[src/rtl/tx_pkg.sv]
// tx_pkg -- shared types and constants for the frame transmitter.
//   tx_state_e    : controller state encoding
//   PREAMBLE_BYTE : preamble fill byte (0xAA)
//   SFD_BYTE      : start-of-frame delimiter (0xD5)
//   is_tx_state() : true for states that present a byte to the serializer
package tx_pkg;

  typedef enum logic [3:0] {
    ST_IDLE,
    ST_PREAMBLE,
    ST_SFD,
    ST_LEN,
    ST_FETCH,
    ST_CAPTURE,
    ST_PAYLOAD,
    ST_CSUM,
    ST_GAP
  } tx_state_e;

  localparam logic [7:0] PREAMBLE_BYTE = 8'hAA;
  localparam logic [7:0] SFD_BYTE      = 8'hD5;

  function automatic logic is_tx_state(input tx_state_e s);
    return s inside {ST_PREAMBLE, ST_SFD, ST_LEN, ST_PAYLOAD, ST_CSUM};
  endfunction

endpackage

[src/rtl/tx_frame_controller_if.sv]
// tx_frame_controller_if -- buffer read port and serializer byte handshake.
//   buf_ready/buf_data/rdreq : input buffer side (non-showahead read)
//   tx_data/tx_valid/tx_ready: serializer side (valid/ready)
//   master : the frame controller
//   slave  : the buffer + serializer environment
interface tx_frame_controller_if;
  logic       buf_ready;
  logic [7:0] buf_data;
  logic       rdreq;
  logic [7:0] tx_data;
  logic       tx_valid;
  logic       tx_ready;

  modport master (input  buf_ready, buf_data, tx_ready,
                  output rdreq, tx_data, tx_valid);
  modport slave  (output buf_ready, buf_data, tx_ready,
                  input  rdreq, tx_data, tx_valid);
endinterface

[src/rtl/tx_checksum.sv]
// tx_checksum -- 8-bit XOR accumulator.
//   rdclk, arst : clock, async active-high reset
//   clear       : zero the accumulator (wins over en)
//   en, din     : fold din into the accumulator
//   csum        : current accumulated value
module tx_checksum (
  input  logic       rdclk,
  input  logic       arst,
  input  logic       clear,
  input  logic       en,
  input  logic [7:0] din,
  output logic [7:0] csum
);

  always_ff @(posedge rdclk or posedge arst) begin
    if (arst)       csum <= 8'h00;
    else if (clear) csum <= 8'h00;
    else if (en)    csum <= csum ^ din;
  end

endmodule

[src/rtl/tx_frame_controller.sv]
// tx_frame_controller -- reads PAYLOAD_LEN bytes from a non-showahead buffer
// and sends: PREAMBLE_LEN x 0xAA, 0xD5, length, payload, XOR checksum,
// followed by IFG_LEN idle cycles.
//   rdclk, arst  : sole clock, async active-high reset
//   enable       : permits starting new frames (never aborts one)
//   busy         : controller not idle
//   frame_count  : completed frames, wraps
//   bus (master) : buffer read port + serializer valid/ready
// All outputs come straight from flops: the output process decodes the
// *next* state and the results are registered alongside it.
module tx_frame_controller
  import tx_pkg::*;
#(
  parameter int PREAMBLE_LEN = 4,
  parameter int PAYLOAD_LEN  = 10,
  parameter int IFG_LEN      = 3
) (
  input  logic                  rdclk,
  input  logic                  arst,
  input  logic                  enable,
  output logic                  busy,
  output logic [15:0]           frame_count,
  tx_frame_controller_if.master bus
);

  localparam logic [3:0] PRE_LAST = 4'(PREAMBLE_LEN - 1);
  localparam logic [3:0] PAY_LAST = 4'(PAYLOAD_LEN - 1);
  localparam logic [3:0] GAP_LAST = 4'(IFG_LEN - 1);
  localparam logic [7:0] LEN_BYTE = 8'(PAYLOAD_LEN);

  tx_state_e   state, state_d;
  logic [3:0]  cnt, cnt_d;
  logic        acc;
  logic [7:0]  csum;
  logic        cs_clear, cs_en;
  logic        tx_valid_d, rdreq_d, busy_d;
  logic [7:0]  tx_data_d;
  logic [15:0] frame_cnt_q;

  assign acc         = bus.tx_valid & bus.tx_ready;
  assign frame_count = frame_cnt_q;

  // checksum restarts with each frame and folds every byte as it is captured
  assign cs_clear = (state == ST_IDLE) && (state_d == ST_PREAMBLE);
  assign cs_en    = (state == ST_CAPTURE);

  tx_checksum u_csum (
    .rdclk (rdclk),
    .arst  (arst),
    .clear (cs_clear),
    .en    (cs_en),
    .din   (bus.buf_data),
    .csum  (csum)
  );

  // state register (with registered outputs)
  always_ff @(posedge rdclk or posedge arst) begin
    if (arst) begin
      state        <= ST_IDLE;
      cnt          <= 4'd0;
      bus.rdreq    <= 1'b0;
      bus.tx_valid <= 1'b0;
      bus.tx_data  <= 8'h00;
      busy         <= 1'b0;
      frame_cnt_q  <= 16'h0000;
    end else begin
      state        <= state_d;
      cnt          <= cnt_d;
      bus.rdreq    <= rdreq_d;
      bus.tx_valid <= tx_valid_d;
      bus.tx_data  <= tx_data_d;
      busy         <= busy_d;
      if (state == ST_CSUM && acc) frame_cnt_q <= frame_cnt_q + 16'd1;
    end
  end

  // next state; cnt counts preamble bytes, payload bytes, then gap cycles
  always_comb begin
    state_d = state;
    cnt_d   = cnt;
    case (state)
      ST_IDLE:
        if (enable && bus.buf_ready) begin
          state_d = ST_PREAMBLE;
          cnt_d   = 4'd0;
        end
      ST_PREAMBLE:
        if (acc) begin
          if (cnt == PRE_LAST) begin
            state_d = ST_SFD;
            cnt_d   = 4'd0;
          end else begin
            cnt_d = cnt + 4'd1;
          end
        end
      ST_SFD:     if (acc) state_d = ST_LEN;
      ST_LEN:     if (acc) state_d = ST_FETCH;
      ST_FETCH:   state_d = ST_CAPTURE;
      ST_CAPTURE: state_d = ST_PAYLOAD;
      ST_PAYLOAD:
        if (acc) begin
          if (cnt == PAY_LAST) begin
            state_d = ST_CSUM;
            cnt_d   = 4'd0;
          end else begin
            state_d = ST_FETCH;
            cnt_d   = cnt + 4'd1;
          end
        end
      ST_CSUM:
        if (acc) begin
          cnt_d   = 4'd0;
          state_d = (IFG_LEN == 0) ? ST_IDLE : ST_GAP;
        end
      ST_GAP:
        if (cnt == GAP_LAST) state_d = ST_IDLE;
        else                 cnt_d = cnt + 4'd1;
      default: state_d = ST_IDLE;
    endcase
  end

  // outputs for the coming cycle, keyed on state_d so they can be registered
  always_comb begin
    tx_valid_d = is_tx_state(state_d);
    rdreq_d    = (state_d == ST_FETCH);
    busy_d     = (state_d != ST_IDLE);
    tx_data_d  = bus.tx_data;
    case (state_d)
      ST_PREAMBLE: tx_data_d = PREAMBLE_BYTE;
      ST_SFD:      tx_data_d = SFD_BYTE;
      ST_LEN:      tx_data_d = LEN_BYTE;
      // buf_data is only valid during CAPTURE; later PAYLOAD cycles hold it
      ST_PAYLOAD:  if (state == ST_CAPTURE) tx_data_d = bus.buf_data;
      ST_CSUM:     tx_data_d = csum;
      default:     ;
    endcase
  end

endmodule

[src/flat_wrapper.sv]
// flat-port wrapper written by rule: the top's interface ports become plain ports
module tx_frame_controller_flat import tx_pkg::*;
#(
  parameter int PREAMBLE_LEN = 4,
  parameter int PAYLOAD_LEN  = 10,
  parameter int IFG_LEN      = 3
)
  (rdclk, arst, enable, busy, frame_count, bus_buf_ready, bus_buf_data, bus_tx_ready, bus_rdreq, bus_tx_data, bus_tx_valid);
  tx_frame_controller_if bus_i ();
  input  logic rdclk;
  input  logic arst;
  input  logic enable;
  output logic busy;
  output logic [15:0] frame_count;
  input wire logic [$bits(bus_i.buf_ready)-1:0] bus_buf_ready;
  input wire logic [$bits(bus_i.buf_data)-1:0] bus_buf_data;
  input wire logic [$bits(bus_i.tx_ready)-1:0] bus_tx_ready;
  output wire logic [$bits(bus_i.rdreq)-1:0] bus_rdreq;
  output wire logic [$bits(bus_i.tx_data)-1:0] bus_tx_data;
  output wire logic [$bits(bus_i.tx_valid)-1:0] bus_tx_valid;
  assign bus_i.buf_ready = bus_buf_ready;
  assign bus_i.buf_data = bus_buf_data;
  assign bus_i.tx_ready = bus_tx_ready;
  assign bus_rdreq = bus_i.rdreq;
  assign bus_tx_data = bus_i.tx_data;
  assign bus_tx_valid = bus_i.tx_valid;
  tx_frame_controller #(.PREAMBLE_LEN(PREAMBLE_LEN), .PAYLOAD_LEN(PAYLOAD_LEN), .IFG_LEN(IFG_LEN)) u_core (.rdclk(rdclk), .arst(arst), .enable(enable), .busy(busy), .frame_count(frame_count), .bus(bus_i));
endmodule
[config.mk]
export PLATFORM = ihp-sg13g2
export DESIGN_NAME = tx_frame_controller_flat
export DESIGN_NICKNAME = d
export VERILOG_FILES = /design/src/rtl/tx_pkg.sv /design/src/rtl/tx_frame_controller_if.sv /design/src/rtl/tx_checksum.sv /design/src/rtl/tx_frame_controller.sv /design/src/flat_wrapper.sv
export SDC_FILE = /design/constraint.sdc
export NUM_CORES = 1
export LEC_CHECK = 0
export BUFFER_PORTS_ARGS = -buffer_cell sg13g2_buf_2
export CORE_ASPECT_RATIO = 0.9
export CORE_MARGIN = 20
export CORE_UTILIZATION = 56
export CTS_CLUSTER_SIZE = 8
export DETAILED_ROUTE_END_ITERATION = 10
export PLACE_DENSITY = 0.86
export SLEW_MARGIN = 20
export SYNTH_ARGS = -nofsm -noshare
export SYNTH_HDL_FRONTEND = slang
export SYNTH_SLANG_ARGS = --single-unit
[constraint.sdc]
create_clock -name rdclk -period 1.8 [get_ports rdclk]
set_input_delay 0.09 -clock rdclk [delete_from_list [all_inputs] [get_ports rdclk]]
set_output_delay 0.09 -clock rdclk [all_outputs]
set_load 0.02 [all_outputs]
## Word level (Yosys, flattened, before mapping)

Index checks and enable logic that the tools add are counted.

- Output and inout bits: 27
- Bits of input ports: 13
- Word-level logic and storage cells: 67
- Register bits: 43

- Muxes and demuxes: 22
- Bitwise operators: 2
- Add/sub/neg operators: 2
- Reduce and logical (&&, ||, !) cells: 10
- Equality and inequality tests: 23

Operators by type and width:

| kind | number |
|---|---|
| two-way mux 4 bit | 15 |
| one-hot mux 8 bit (5 select lines) | 1 |
| one-hot mux 4 bit (9 select lines) | 1 |
| equality test 4 x 3 -> 1 bit, second input constant | 7 |
| equality test 4 x 2 -> 1 bit, second input constant | 6 |
| two-way mux 8 bit | 3 |
| one-hot mux 4 bit (5 select lines) | 1 |
| adder 16 x 1 -> 16 bit, second input constant | 1 |
| nonzero test 5 bit | 2 |
| equality test 4 x 1 -> 1 bit, second input constant | 2 |
| equality test 4 bit, second input constant | 2 |
| inequality test 2 x 1 -> 1 bit, second input constant | 4 |
| bitwise XOR 8 bit | 1 |
| AND reduction 6 bit | 1 |
| adder 4 x 1 -> 4 bit, second input constant | 1 |
| zero test 4 bit | 1 |
| inequality test 2 bit, second input constant | 2 |
| nonzero test 4 bit | 1 |
| logical AND 1 bit | 3 |
| two-way mux 2 bit | 1 |
| AND reduction 2 bit | 1 |
| nonzero test 2 bit | 1 |
| bitwise AND 1 bit | 1 |

## Longest topological paths before layout

Gate-level depths: netlist of the first run.

- Depth after elaboration: 7
- Gate-level depth with buffers: 9
- Mapped depth without buffers: 6

## Hierarchy

From an unflattened synthesis of the first run, not the netlist that was laid out.

- Cells, all modules: 256
- Area total of the unflattened synthesis: 4276.2 sq um

Modules (own cells, without submodules):

| module | times used | area an instance (sq um) | cells an instance | sequential area each (sq um) |
|---|---|---|---|---|
| tx_frame_controller | 1 | 3517.7 | 214 | 1714.6 |
| tx_checksum | 1 | 758.4 | 42 | 391.9 |

## Worst setup path before layout of the first run

OpenSTA, ideal clock, no wires.

- Path kind: flip-flop to flip-flop
- Start: reg, netlist name u_core.bus.tx_valid
- End: reg u_core.frame_cnt_q[15] (netlist: u_core.frame_count[15])
- Data arrival time: 1465 ps
- Path buffers: 2
- Stages on the path, launching flop included: 9
- Data required time: 1676 ps
- Slack: 211 ps
- Cells stage by stage: dfrbpq_1 > nand4_1 > nor4_2 > and3_1 > buf_8 > and4_1 > buf_8 > nand4_1 > xnor2_1

- Word-level cells in the longest chain between the ends: 2

Ends and longest elaborated chain:

| item | line | RTL |
|---|---|---|
| bitwise AND 1 bit | tx_frame_controller.sv:40 | `assign acc = bus.tx_valid & bus.tx_ready;` |
| logical AND 1 bit | tx_frame_controller.sv:73 | `if (state == ST_CSUM && acc) frame_cnt_q <= frame_cnt_q + 16'd1;` |
| to (signal assigned) | tx_frame_controller.sv:73 |  |
| to (decl) | tx_frame_controller.sv:38 | `logic [15:0] frame_cnt_q;` |

Every way passes these cells.
A chain may end at the register's enable or synchronous reset.

## Worst setup path in the final report of the first run

- Start: reg u_core.state[1]
- End: reg, netlist name u_core.bus.tx_data[7]

- Word-level cells in the longest chain between the ends: 6
- Elaborated cells between the ends (all ways): 27

Ends and longest elaborated chain:

| item | line | RTL |
|---|---|---|
| from (decl) | tx_frame_controller.sv:31 | `tx_state_e state, state_d;` |
| from (signal assigned) | tx_frame_controller.sv:67 | `state <= state_d;` |
| two-way mux 4 bit | tx_frame_controller.sv:89 | `if (cnt == PRE_LAST) begin` |
| two-way mux 4 bit | tx_frame_controller.sv:88 | `if (acc) begin` |
| one-hot mux 4 bit (9 select lines) | tx_frame_controller.sv:81 | `case (state)` |
| equality test 4 x 3 -> 1 bit (tied with other cells) | tx_frame_controller.sv:128 | `case (state_d)` |
| nonzero test 5 bit (no line) or inequality test 2 x 1 -> 1 bit (tied branches) | - |  |
| AND reduction 2 bit (no line) | - |  |

Several ways; a longest one is shown, not always the timed one.

==> results of run 1 <==
-- state kept, by name, summed over array words and instances (netlist names) --
register and cells:
u_core.frame_count 16, u_core.bus.tx_data 8, u_core.u_csum.csum 8, u_core.cnt 4, u_core.state 4, u_core.bus.rdreq 1
u_core.bus.tx_valid 1, u_core.busy 1
-- metal layers --
metal | global-route usage (%) | share of wire [%]
Metal2 | 18.8 | 52
Metal3 | 10.9 | 44
Metal4 | 0 | 3.1
Metal5 | 0 | 0.73
-- metrics by stage --
stage | hold slack, ps | cell area (um2)
finish | 57.7 | 4700
global route | 48.0 | 4700
CTS | 44.0 | 4700
detailed placement | 286 | 4540
global placement | 274 | 4540
floorplan | 201 | 4160
-- critical path: cells and delay by family (launching register included) --
| kind | cells | cell delay [ps] |
|---|---|---|
| DFF | 1 | 230 |
| and+or+nand+nor | 1 | 210 |
| AOI/OAI and AO/OA | 5 | 920 |
| buffers and inverters | 1 | 140 |
-- cells in the final DEF, fill, tap and decap left out, drive strengths merged, types with 3 or more instances in the layout --
master and n:
a21oi 10, nor4 4, a21o 6, nor3 3
inv 21, buf 65, xnor2 15, nand4 6
or2 8, or4 3, dfrbpq 43, and2 6
nor2b 3, a22oi 14, a221oi 4, o21ai 8
nor2 20, nand2b 6, nand3 12, xor2 11
nand2 34, and4 4
-- logic make-up after synthesis --
group,Yosys count
xor+xnor,26
compound gates,42
buf+inv,25
flops,43
mux,2
simple gates,112
-- power by group --
part	switching, mW	internal [mW]
combinational	0.785	0.511
clock	0.209	0.192
sequential	0.133	1.73
-- path summary, 6_finish.rpt --
check / to / cells after the start / startpoint
min in group asynchronous: u_core.frame_count[3] / 2 / arst
worst max register to register: u_core.bus.tx_data[7] / 7 / u_core.state[1]
worst min register to register: u_core.bus.tx_data[4] / 2 / u_core.bus.tx_data[4]
max in group asynchronous: u_core.u_csum.csum[5] / 4 / arst
worst min-delay path: u_core.bus.tx_data[5] / 3 / bus_buf_data[5]
worst max-delay path: u_core.bus.tx_data[7] / 7 / u_core.state[1]
-- layout make-up --
cell class | instances | area [um2]
clock inverters | 5 | 27.2
flip-flops and latches | 43 | 2110
fillers | 325 | 2130
multi-input cells | 182 | 1870
inverters | 16 | 87.1
clock buffers | 9 | 131
repair buffers | 56 | 477
==> flow_metrics.tcl, run 1 <==
set metrics [dict create \
    ios 40 \
    die_x_um 131 \
    cap_violations 0 \
    numPortBuffers 39 \
    ys.flop_type "dfrbpq_1" \
    final-instance-count-excl-fill 311 \
    cts_buffers 9 \
    post-place-ws_ps 262 \
    synth_comb_area_leader "simple AND/OR/NAND/NOR gates" \
    drive_above_1_share_pct 16.1 \
    final_util_pct 68.8 \
    clock_skew_ps 3.96 \
    power.density_nw_per_um2 757 \
    htreeDepth 3 \
    ys_top_cells_by_count "43 x dfrbpq_1, 34 x nand2_1, 20 x nor2_1" \
    crit_path_max_incr_delay_ps 240 \
    power_mw 3.55 \
    syn-num-nets 263 \
    die_area_um2 15900 \
    ant_nets 0 \
    drv_fanout 0 \
    syn_inst 250 \
    placed_cells 297 \
    synth.ff_latch_count 43 \
    cp.arrival_ps 1710 \
    hold_class "in2reg" \
    overflow 0 \
    outcome "finished clean" \
    cts-root-buf "buf_4" \
    antenna_found_initial 0 \
    antenna_cells 0 \
    design.core.area_um2 6820 \
    drv_slew 0 \
    ff2ff_setup_slack_ps 170 \
    slew_headroom_pct 85.0 \
    drt_pass1_iterations 4 \
    synth_top_area_cell "dfrbpq_1" \
    fin_ws_ps 174 \
    yosys_warnings 1 \
    synth-seq-area-share_pct 50.6 \
    tritoncts "done" \
    dr_total_vias 1954 \
    worstPathCellList "buf_1 -> nor2_1 -> a21oi_1 -> a21o_1 -> a21oi_1 -> o21ai_1 -> a22oi_1" \
    areaGrowthSynthToFinish_pct 12.9 \
    hold_buffers 0 \
    place_hpwl_mm 6.03 \
    wirelength_mm 7.76 \
    fin_tns_setup_ps 0 \
    period_minus_slack_ps 1630 \
    post-cts-setup-buffers 0 \
    tightest_slew_ps 375 \
    avgSynthCellArea_um2 16.6 \
    cpMostUsedCell "a21oi_1" \
    grt_first_pass_wirelength_mm 12.8 \
    dr_wl_metal4_um 241 \
    setup_viol 0 \
    critPathKind "reg2reg" \
    synth-compound-area-share_pct 10.8 \
    n_tap_cell 0 \
    fin_nets 321 \
    grt_setup_unrepaired "false" \
    max_freq_mhz 615 \
    slowest_stage "a21oi_1" \
    synth_top_cells_by_area "dfrbpq_1 51%, nand2_1 5.9%, xnor2_1 5.2%, xor2_1 3.8%, a22oi_1 3.7%" \
    end_kind "register" \
    start_util_pct 61.0 \
    synth.most_common_cell "dfrbpq_1" \
    drt_iter0_markers 97 \
    synth_xor_area_share_pct 9.07 \
    finalCritPeriodShare_pct 90.3 \
    grt_pass1_vias 1988 \
    muxShareOfSynthArea_pct 0.872 \
    cts_buffer_depth 2 \
    wl_metal2_mm 4.07 \
    cp_max_fo 7 \
    rows 20 \
    vdd_ir_drop_max_v 0.00933 \
    ys_types 29 \
    synthesis.area_um2 4160 \
    cts_resized 0 \
    wire_per_inst_um 24.9 \
    grt_usage_pct 7.14 \
    cts_num_sinks 43 \
    startpoint_type "register" \
    wl_metal3_mm 3.39 \
    synth_top_area_share_pct 50.6 \
    synth-simple-area-share_pct 24.1 \
    worstPathRequired_ps 1880 \
    drc 0 \
    die_h_um 122 \
    clkTransAtPathRegs_ps 50 \
    clock_latency_ps 220 \
    finalHoldViolCount 0 \
    gp_congestion 0.522 \
    power.leakage_nw 160 \
    vias_per_cell 6.28 \
    grt_max_degree 9 \
]
Note: power is estimated with default switching activity, not from simulation.
==> run 2, diff against run 1 <==
--- a/config.mk
+++ b/config.mk
@@ -11,7 +11,7 @@
 export CORE_UTILIZATION = 56
 export CTS_CLUSTER_SIZE = 8
 export DETAILED_ROUTE_END_ITERATION = 10
-export PLACE_DENSITY = 0.86
+export PLACE_DENSITY = 0.92
 export SLEW_MARGIN = 20
 export SYNTH_ARGS = -nofsm -noshare
 export SYNTH_HDL_FRONTEND = slang
==> run 2 against run 1 <==
Effect of this change: final cell count shrank 0.32%; sequential share of layout area rose by 0.052 points; worst hold slack improved by 5.7 ps; highest routed layer unchanged.
==> flow_metrics.tcl, run 2 (synthesized netlist as in run 1, its figures left out) <==
set metrics [dict create \
    hold_buffers 0 \
    r2r_start "u_core.state[3]" \
    n_tap_cell 0 \
    clkTransAtPathRegs_ps 40 \
    worstPathRequired_ps 1880 \
    min_from "bus_buf_data[5]" \
    seqPwrFrac_pct 52.0 \
    grt_first_pass_wirelength_mm 12.5 \
    fin_tns_setup_ps 0 \
    fin_nets 320 \
    period_minus_slack_ps 1570 \
    drt_pass1_iterations 4 \
    die_area_um2 15900 \
    ant_nets 0 \
    wirelength_mm 7.90 \
    die_h_um 122 \
    cts_resized 0 \
    drt_iter0_markers 168 \
    startpoint_type "register" \
    cp_max_fo 8 \
    post-cts-setup-buffers 0 \
    end_kind "register" \
    tightest_slew_ps 389 \
    clock_latency_ps 220 \
    power.leakage_nw 153 \
    numPortBuffers 39 \
    tritoncts "done" \
    gp_congestion 0.518 \
    drc 0 \
    vias_per_cell 6.47 \
    reg2reg_depth 6 \
    p_int_mw 2.43 \
    antenna_cells 0 \
    largest_reg_flops 16 \
    power_mw 3.57 \
    slew_headroom_pct 84.5 \
    cp.arrival_ps 1650 \
    cts_buffer_depth 2 \
    die_x_um 131 \
    cap_violations 0 \
    overflow 0 \
    regArea_um2 2110 \
    dr_total_vias 2007 \
    ff2ff_setup_slack_ps 230 \
    rows 20 \
    drv_fanout 0 \
    design.core.area_um2 6820 \
    grt_pass1_vias 2012 \
    antenna_found_initial 0 \
    combPwrFrac_pct 36.9 \
    grt_usage_pct 7.16 \
    ios 40 \
    fillers 351 \
    finalHoldViolCount 0 \
    power.density_nw_per_um2 761 \
    wire_per_inst_um 25.5 \
    hold_class "in2reg" \
    clock_power_share_pct 11.0 \
    setup_viol 0 \
    areaGrowthSynthToFinish_pct 12.7 \
    swShare_pct 31.9 \
    max_freq_mhz 638 \
    drv_slew 0 \
    whs_path_depth 3 \
    grt_setup_unrepaired "false" \
    place_hpwl_mm 6.22 \
    clock_skew_ps 3.78 \
    vdd_ir_drop_max_v 0.00627 \
    cts_buffers 9 \
    outcome "finished clean" \
    final_common_cell "dfrbpq_1" \
    worstReg2RegEnd "u_core.bus.tx_data[5]" \
    hold_end "u_core.bus.tx_data[5]" \
    cts-root-buf "buf_4" \
    drive_above_1_share_pct 16.5 \
    fin_ws_ps 233 \
    critPathKind "reg2reg" \
    multiInputGateArea_um2 1870 \
    start_util_pct 61.0 \
    layout_common_cells "43 x dfrbpq_1, 40 x buf_2, 34 x nand2_1" \
    finalCritPeriodShare_pct 87.1 \
    holdWs_ps 63.5 \
    cts_num_sinks 43 \
    grt_max_degree 9 \
    htreeDepth 3 \
    post-place-ws_ps 316 \
    switchingPower_mw 1.14 \
]
==> run 2: cell types whose count changed in the layout (fill, tap and decap cells not counted), sizes merged <==
cell,delta
buf,-1
==> run 2: how the worst max path moves through the flow <==
stage                              from                     end  slack, ps  cells after the start
global placement    u_core.bus.tx_valid  u_core.frame_count[15]        360                      6
floorplan           u_core.bus.tx_valid  u_core.frame_count[15]        210                      8
global route        u_core.bus.tx_valid   u_core.bus.tx_data[5]        150                      6
detailed placement      u_core.state[3]   u_core.bus.tx_data[5]        320                      6
finish                  u_core.state[3]   u_core.bus.tx_data[5]        230                      6
CTS                     u_core.state[2]   u_core.bus.tx_data[5]        280                      7
==> run 2: power by group through the flow <==
stage	registers, mW	logic, mW	clock network, mW
floorplan	1.92	0.852	0
global placement	1.86	1.24	0
detailed placement	1.87	1.29	0
CTS	1.86	1.30	0.408
global route	1.88	1.44	0.438
finish	1.86	1.32	0.394
==> run 2: area by class of cell <==
type	count	share of cell area [%]
multi-input combinational	182	39.8
clock buffer	9	2.79
timing repair buffer	55	10.1
clock inverter	5	0.580
sequential	43	44.9
inverter	16	1.86
==> run 2: layer usage <==
| layer | track usage (%) | wire length, um | up-vias |
|---|---|---|---|
| Metal5 | 0 | 36 | - |
| Metal3 | 10.2 | 3260 | 76 |
| Metal2 | 19.6 | 4170 | 913 |
| Metal1 | - | - | 1012 |
| Metal4 | 0.373 | 434 | 6 |
==> run 2: stage by stage <==
| stage | std cells | cell area [um2] | util, % |
|---|---|---|---|
| global route | 310 | 4690 | 68.8 |
| global placement | 296 | 4530 | 66.4 |
| detailed placement | 296 | 4530 | 66.4 |
| floorplan | 250 | 4160 | - |
| finish | 310 | 4690 | 68.8 |
| CTS | 310 | 4690 | 68.8 |
==> run 2: critical path, stage by stage (launching register included) <==
cell and delay [ps]:
dfrbpq_1 210, buf_1 180, nor2b_1 220, nand3_1 220, and2_1 160, a22oi_1 290, a221oi_1 160
==> run 3, diff against run 2 <==
--- a/config.mk
+++ b/config.mk
@@ -5,12 +5,12 @@
 export SDC_FILE = /design/constraint.sdc
 export NUM_CORES = 1
 export LEC_CHECK = 0
-export BUFFER_PORTS_ARGS = -buffer_cell sg13g2_buf_2
 export CORE_ASPECT_RATIO = 0.9
 export CORE_MARGIN = 20
-export CORE_UTILIZATION = 56
+export CORE_UTILIZATION = 62
 export CTS_CLUSTER_SIZE = 8
 export DETAILED_ROUTE_END_ITERATION = 10
+export DONT_BUFFER_PORTS = 1
 export PLACE_DENSITY = 0.92
 export SLEW_MARGIN = 20
 export SYNTH_ARGS = -nofsm -noshare
==> constraint.sdc (replaced) <==
create_clock -name rdclk -period 1.8 [get_ports rdclk]
set_input_delay 0.09 -clock rdclk [delete_from_list [all_inputs] [get_ports rdclk]]
set_output_delay 0.09 -clock rdclk [all_outputs]
set_load 0.005 [all_outputs]
==> run 3 against run 2 <==
Effect of this change: combinational power shrank 11%; count of clock-buffer cells in the layout did not move; sequential power hardly changed; die area fell by 6.7%; worst hold slack lost 51 ps; global-route usage is 0.066 points lower; maximum frequency decreased by 2.0%; critical path depth grew 1; via count down 8.4%; non-clock buffer count decreased by 32; first-iteration DRC count is 29% lower; largest cell class unchanged; highest routed layer is now Metal4.
==> flow_metrics.tcl, run 3 (synthesized netlist as in run 1, its figures left out) <==
set metrics [dict create \
    outcome "finished clean" \
    end_kind "register" \
    finalHoldViolCount 0 \
    startpoint_type "register" \
    cts_resized 0 \
    wirelength_mm 7.47 \
    antenna_found_initial 0 \
    layout_common_cells "43 x dfrbpq_1, 34 x nand2_1, 21 x inv_1" \
    power.leakage_nw 133 \
    drc 0 \
    overflow 0 \
    reg2reg_depth 7 \
    drt_pass1_iterations 4 \
    placed_cells 259 \
    place_hpwl_mm 5.67 \
    htreeDepth 3 \
    worstReg2RegEnd "u_core.frame_count[15]" \
    hold_class "in2reg" \
    crit_buf_inv 1 \
    crit_path_max_incr_delay_ps 270 \
    start_util_pct 67.4 \
    drt_iter0_markers 119 \
    ff2ff_setup_slack_ps 200 \
    ios 40 \
    critPathKind "reg2reg" \
    grt_max_degree 9 \
    numPortBuffers 0 \
    drv_fanout 0 \
    die_x_um 126 \
    fin_tns_setup_ps 0 \
    grt_pass1_vias 1858 \
    tritoncts "done" \
    design.core.area_um2 6170 \
    grt_first_pass_wirelength_mm 11.8 \
    finalCritPeriodShare_pct 88.9 \
    gp_congestion 0.505 \
    drv_slew 0 \
    fillers 270 \
    die_h_um 118 \
    tightest_slew_ps 331 \
    slew_headroom_pct 86.8 \
    grt_usage_pct 7.10 \
    fin_nets 288 \
    worstPathCellList "buf_1 -> nand2b_1 -> nor4_2 -> and3_1 -> and4_1 -> nand4_1 -> xnor2_1" \
    die_area_um2 14900 \
    cts-root-buf "buf_4" \
    hold_end "u_core.bus.tx_data[6]" \
    power.density_nw_per_um2 783 \
    largest_reg_flops 16 \
    period_minus_slack_ps 1600 \
    final-instance-count-excl-fill 278 \
    drive_above_1_share_pct 4.32 \
    cpLargestDelayFamily "simple AND/OR/NAND/NOR gates" \
    min_from "bus_buf_data[6]" \
    cts_buffer_depth 2 \
    wire_per_inst_um 26.9 \
    antenna_cells 0 \
    vdd_ir_drop_max_v 0.00687 \
    vias_per_cell 6.61 \
    n_tap_cell 0 \
    ant_nets 0 \
    cts_num_sinks 43 \
    clock_skew_ps 11.5 \
    cp.arrival_ps 1710 \
    setup_viol 0 \
    cts_buffers 9 \
    clkTransAtPathRegs_ps 40 \
    cap_violations 0 \
    max_freq_mhz 625 \
    grt_setup_unrepaired "false" \
    whs_path_depth 2 \
    dr_total_vias 1838 \
    worstPathRequired_ps 1910 \
    slowest_stage "and3_1" \
    cp_max_fo 7 \
    final_common_cell "dfrbpq_1" \
    rows 19 \
    areaGrowthSynthToFinish_pct 6.67 \
    clock_latency_ps 240 \
    r2r_start "u_core.state[2]" \
]
==> run 3: changes by cell type in the layout (fill, tap and decap cells not counted) <==
cell	previous run	this run
dlygate4sd3_1	0	4
buf_1	15	18
buf_2	40	0
buf_8	0	1
==> run 3: worst max-delay path by stage <==
stage                                  end  cells past startpoint                start
global route         u_core.bus.tx_data[5]                      7  u_core.bus.tx_valid
CTS                  u_core.bus.tx_data[5]                      7  u_core.bus.tx_valid
floorplan           u_core.frame_count[15]                      8  u_core.bus.tx_valid
detailed placement   u_core.bus.tx_data[5]                      7  u_core.bus.tx_valid
global placement     u_core.bus.tx_data[5]                      6      u_core.state[1]
finish              u_core.frame_count[15]                      7      u_core.state[2]
==> run 3: worst reg2reg max path: cells and delay by family, from the launching register on <==
kind	cells	stage delay, ps
simple gates	5	1010
flops	1	240
buf+inv	1	120
xor+xnor	1	110
==> run 3: routing by layer <==
metal	part of all wire, %	up-vias	routed length [um]	global-route usage [%]
Metal1	-	943	-	-
Metal2	53	833	3960	18.1
Metal3	44	62	3310	11.1
Metal4	2.7	0	202	0
Metal5	0	-	0	0
==> run 3: stage by stage <==
step | cell area, um2 | utilization [%] | power, mW | worst slack, ps | hold slack [ps]
finish | 4440 | 71.9 | 3.48 | 201 | 12.6
global route | 4440 | 71.9 | 3.67 | 93.6 | 3.59
CTS | 4380 | 71.0 | 3.41 | 141 | 1.85
detailed placement | 4190 | 67.9 | 2.99 | 184 | 227
global placement | 4190 | 67.9 | 2.94 | 288 | 208
floorplan | 4160 | - | 2.70 | 279 | 201
==> run 3: final cells by class <==
class / count / area, um2 / share of cell area (%)
clock buffer: 9 / 131 / 2.94
clock inverter: 5 / 27.2 / 0.613
inverter: 16 / 87.1 / 1.96
multi-input combinational: 182 / 1870 / 42.1
sequential: 43 / 2110 / 47.5
timing repair buffer: 23 / 220 / 4.95
==> run 3: power by group <==
part	internal, mW	switching, mW
Clock	0.192	0.219
Combinational	0.490	0.685
Sequential	1.73	0.165
==> run 3: repair_timing <==
action | in CTS | in global routing
setup endpoints to repair | 0 | 2
hold buffers | 2 | 2
setup buffers | 0 | 1
hold endpoints to repair | 2 | 2
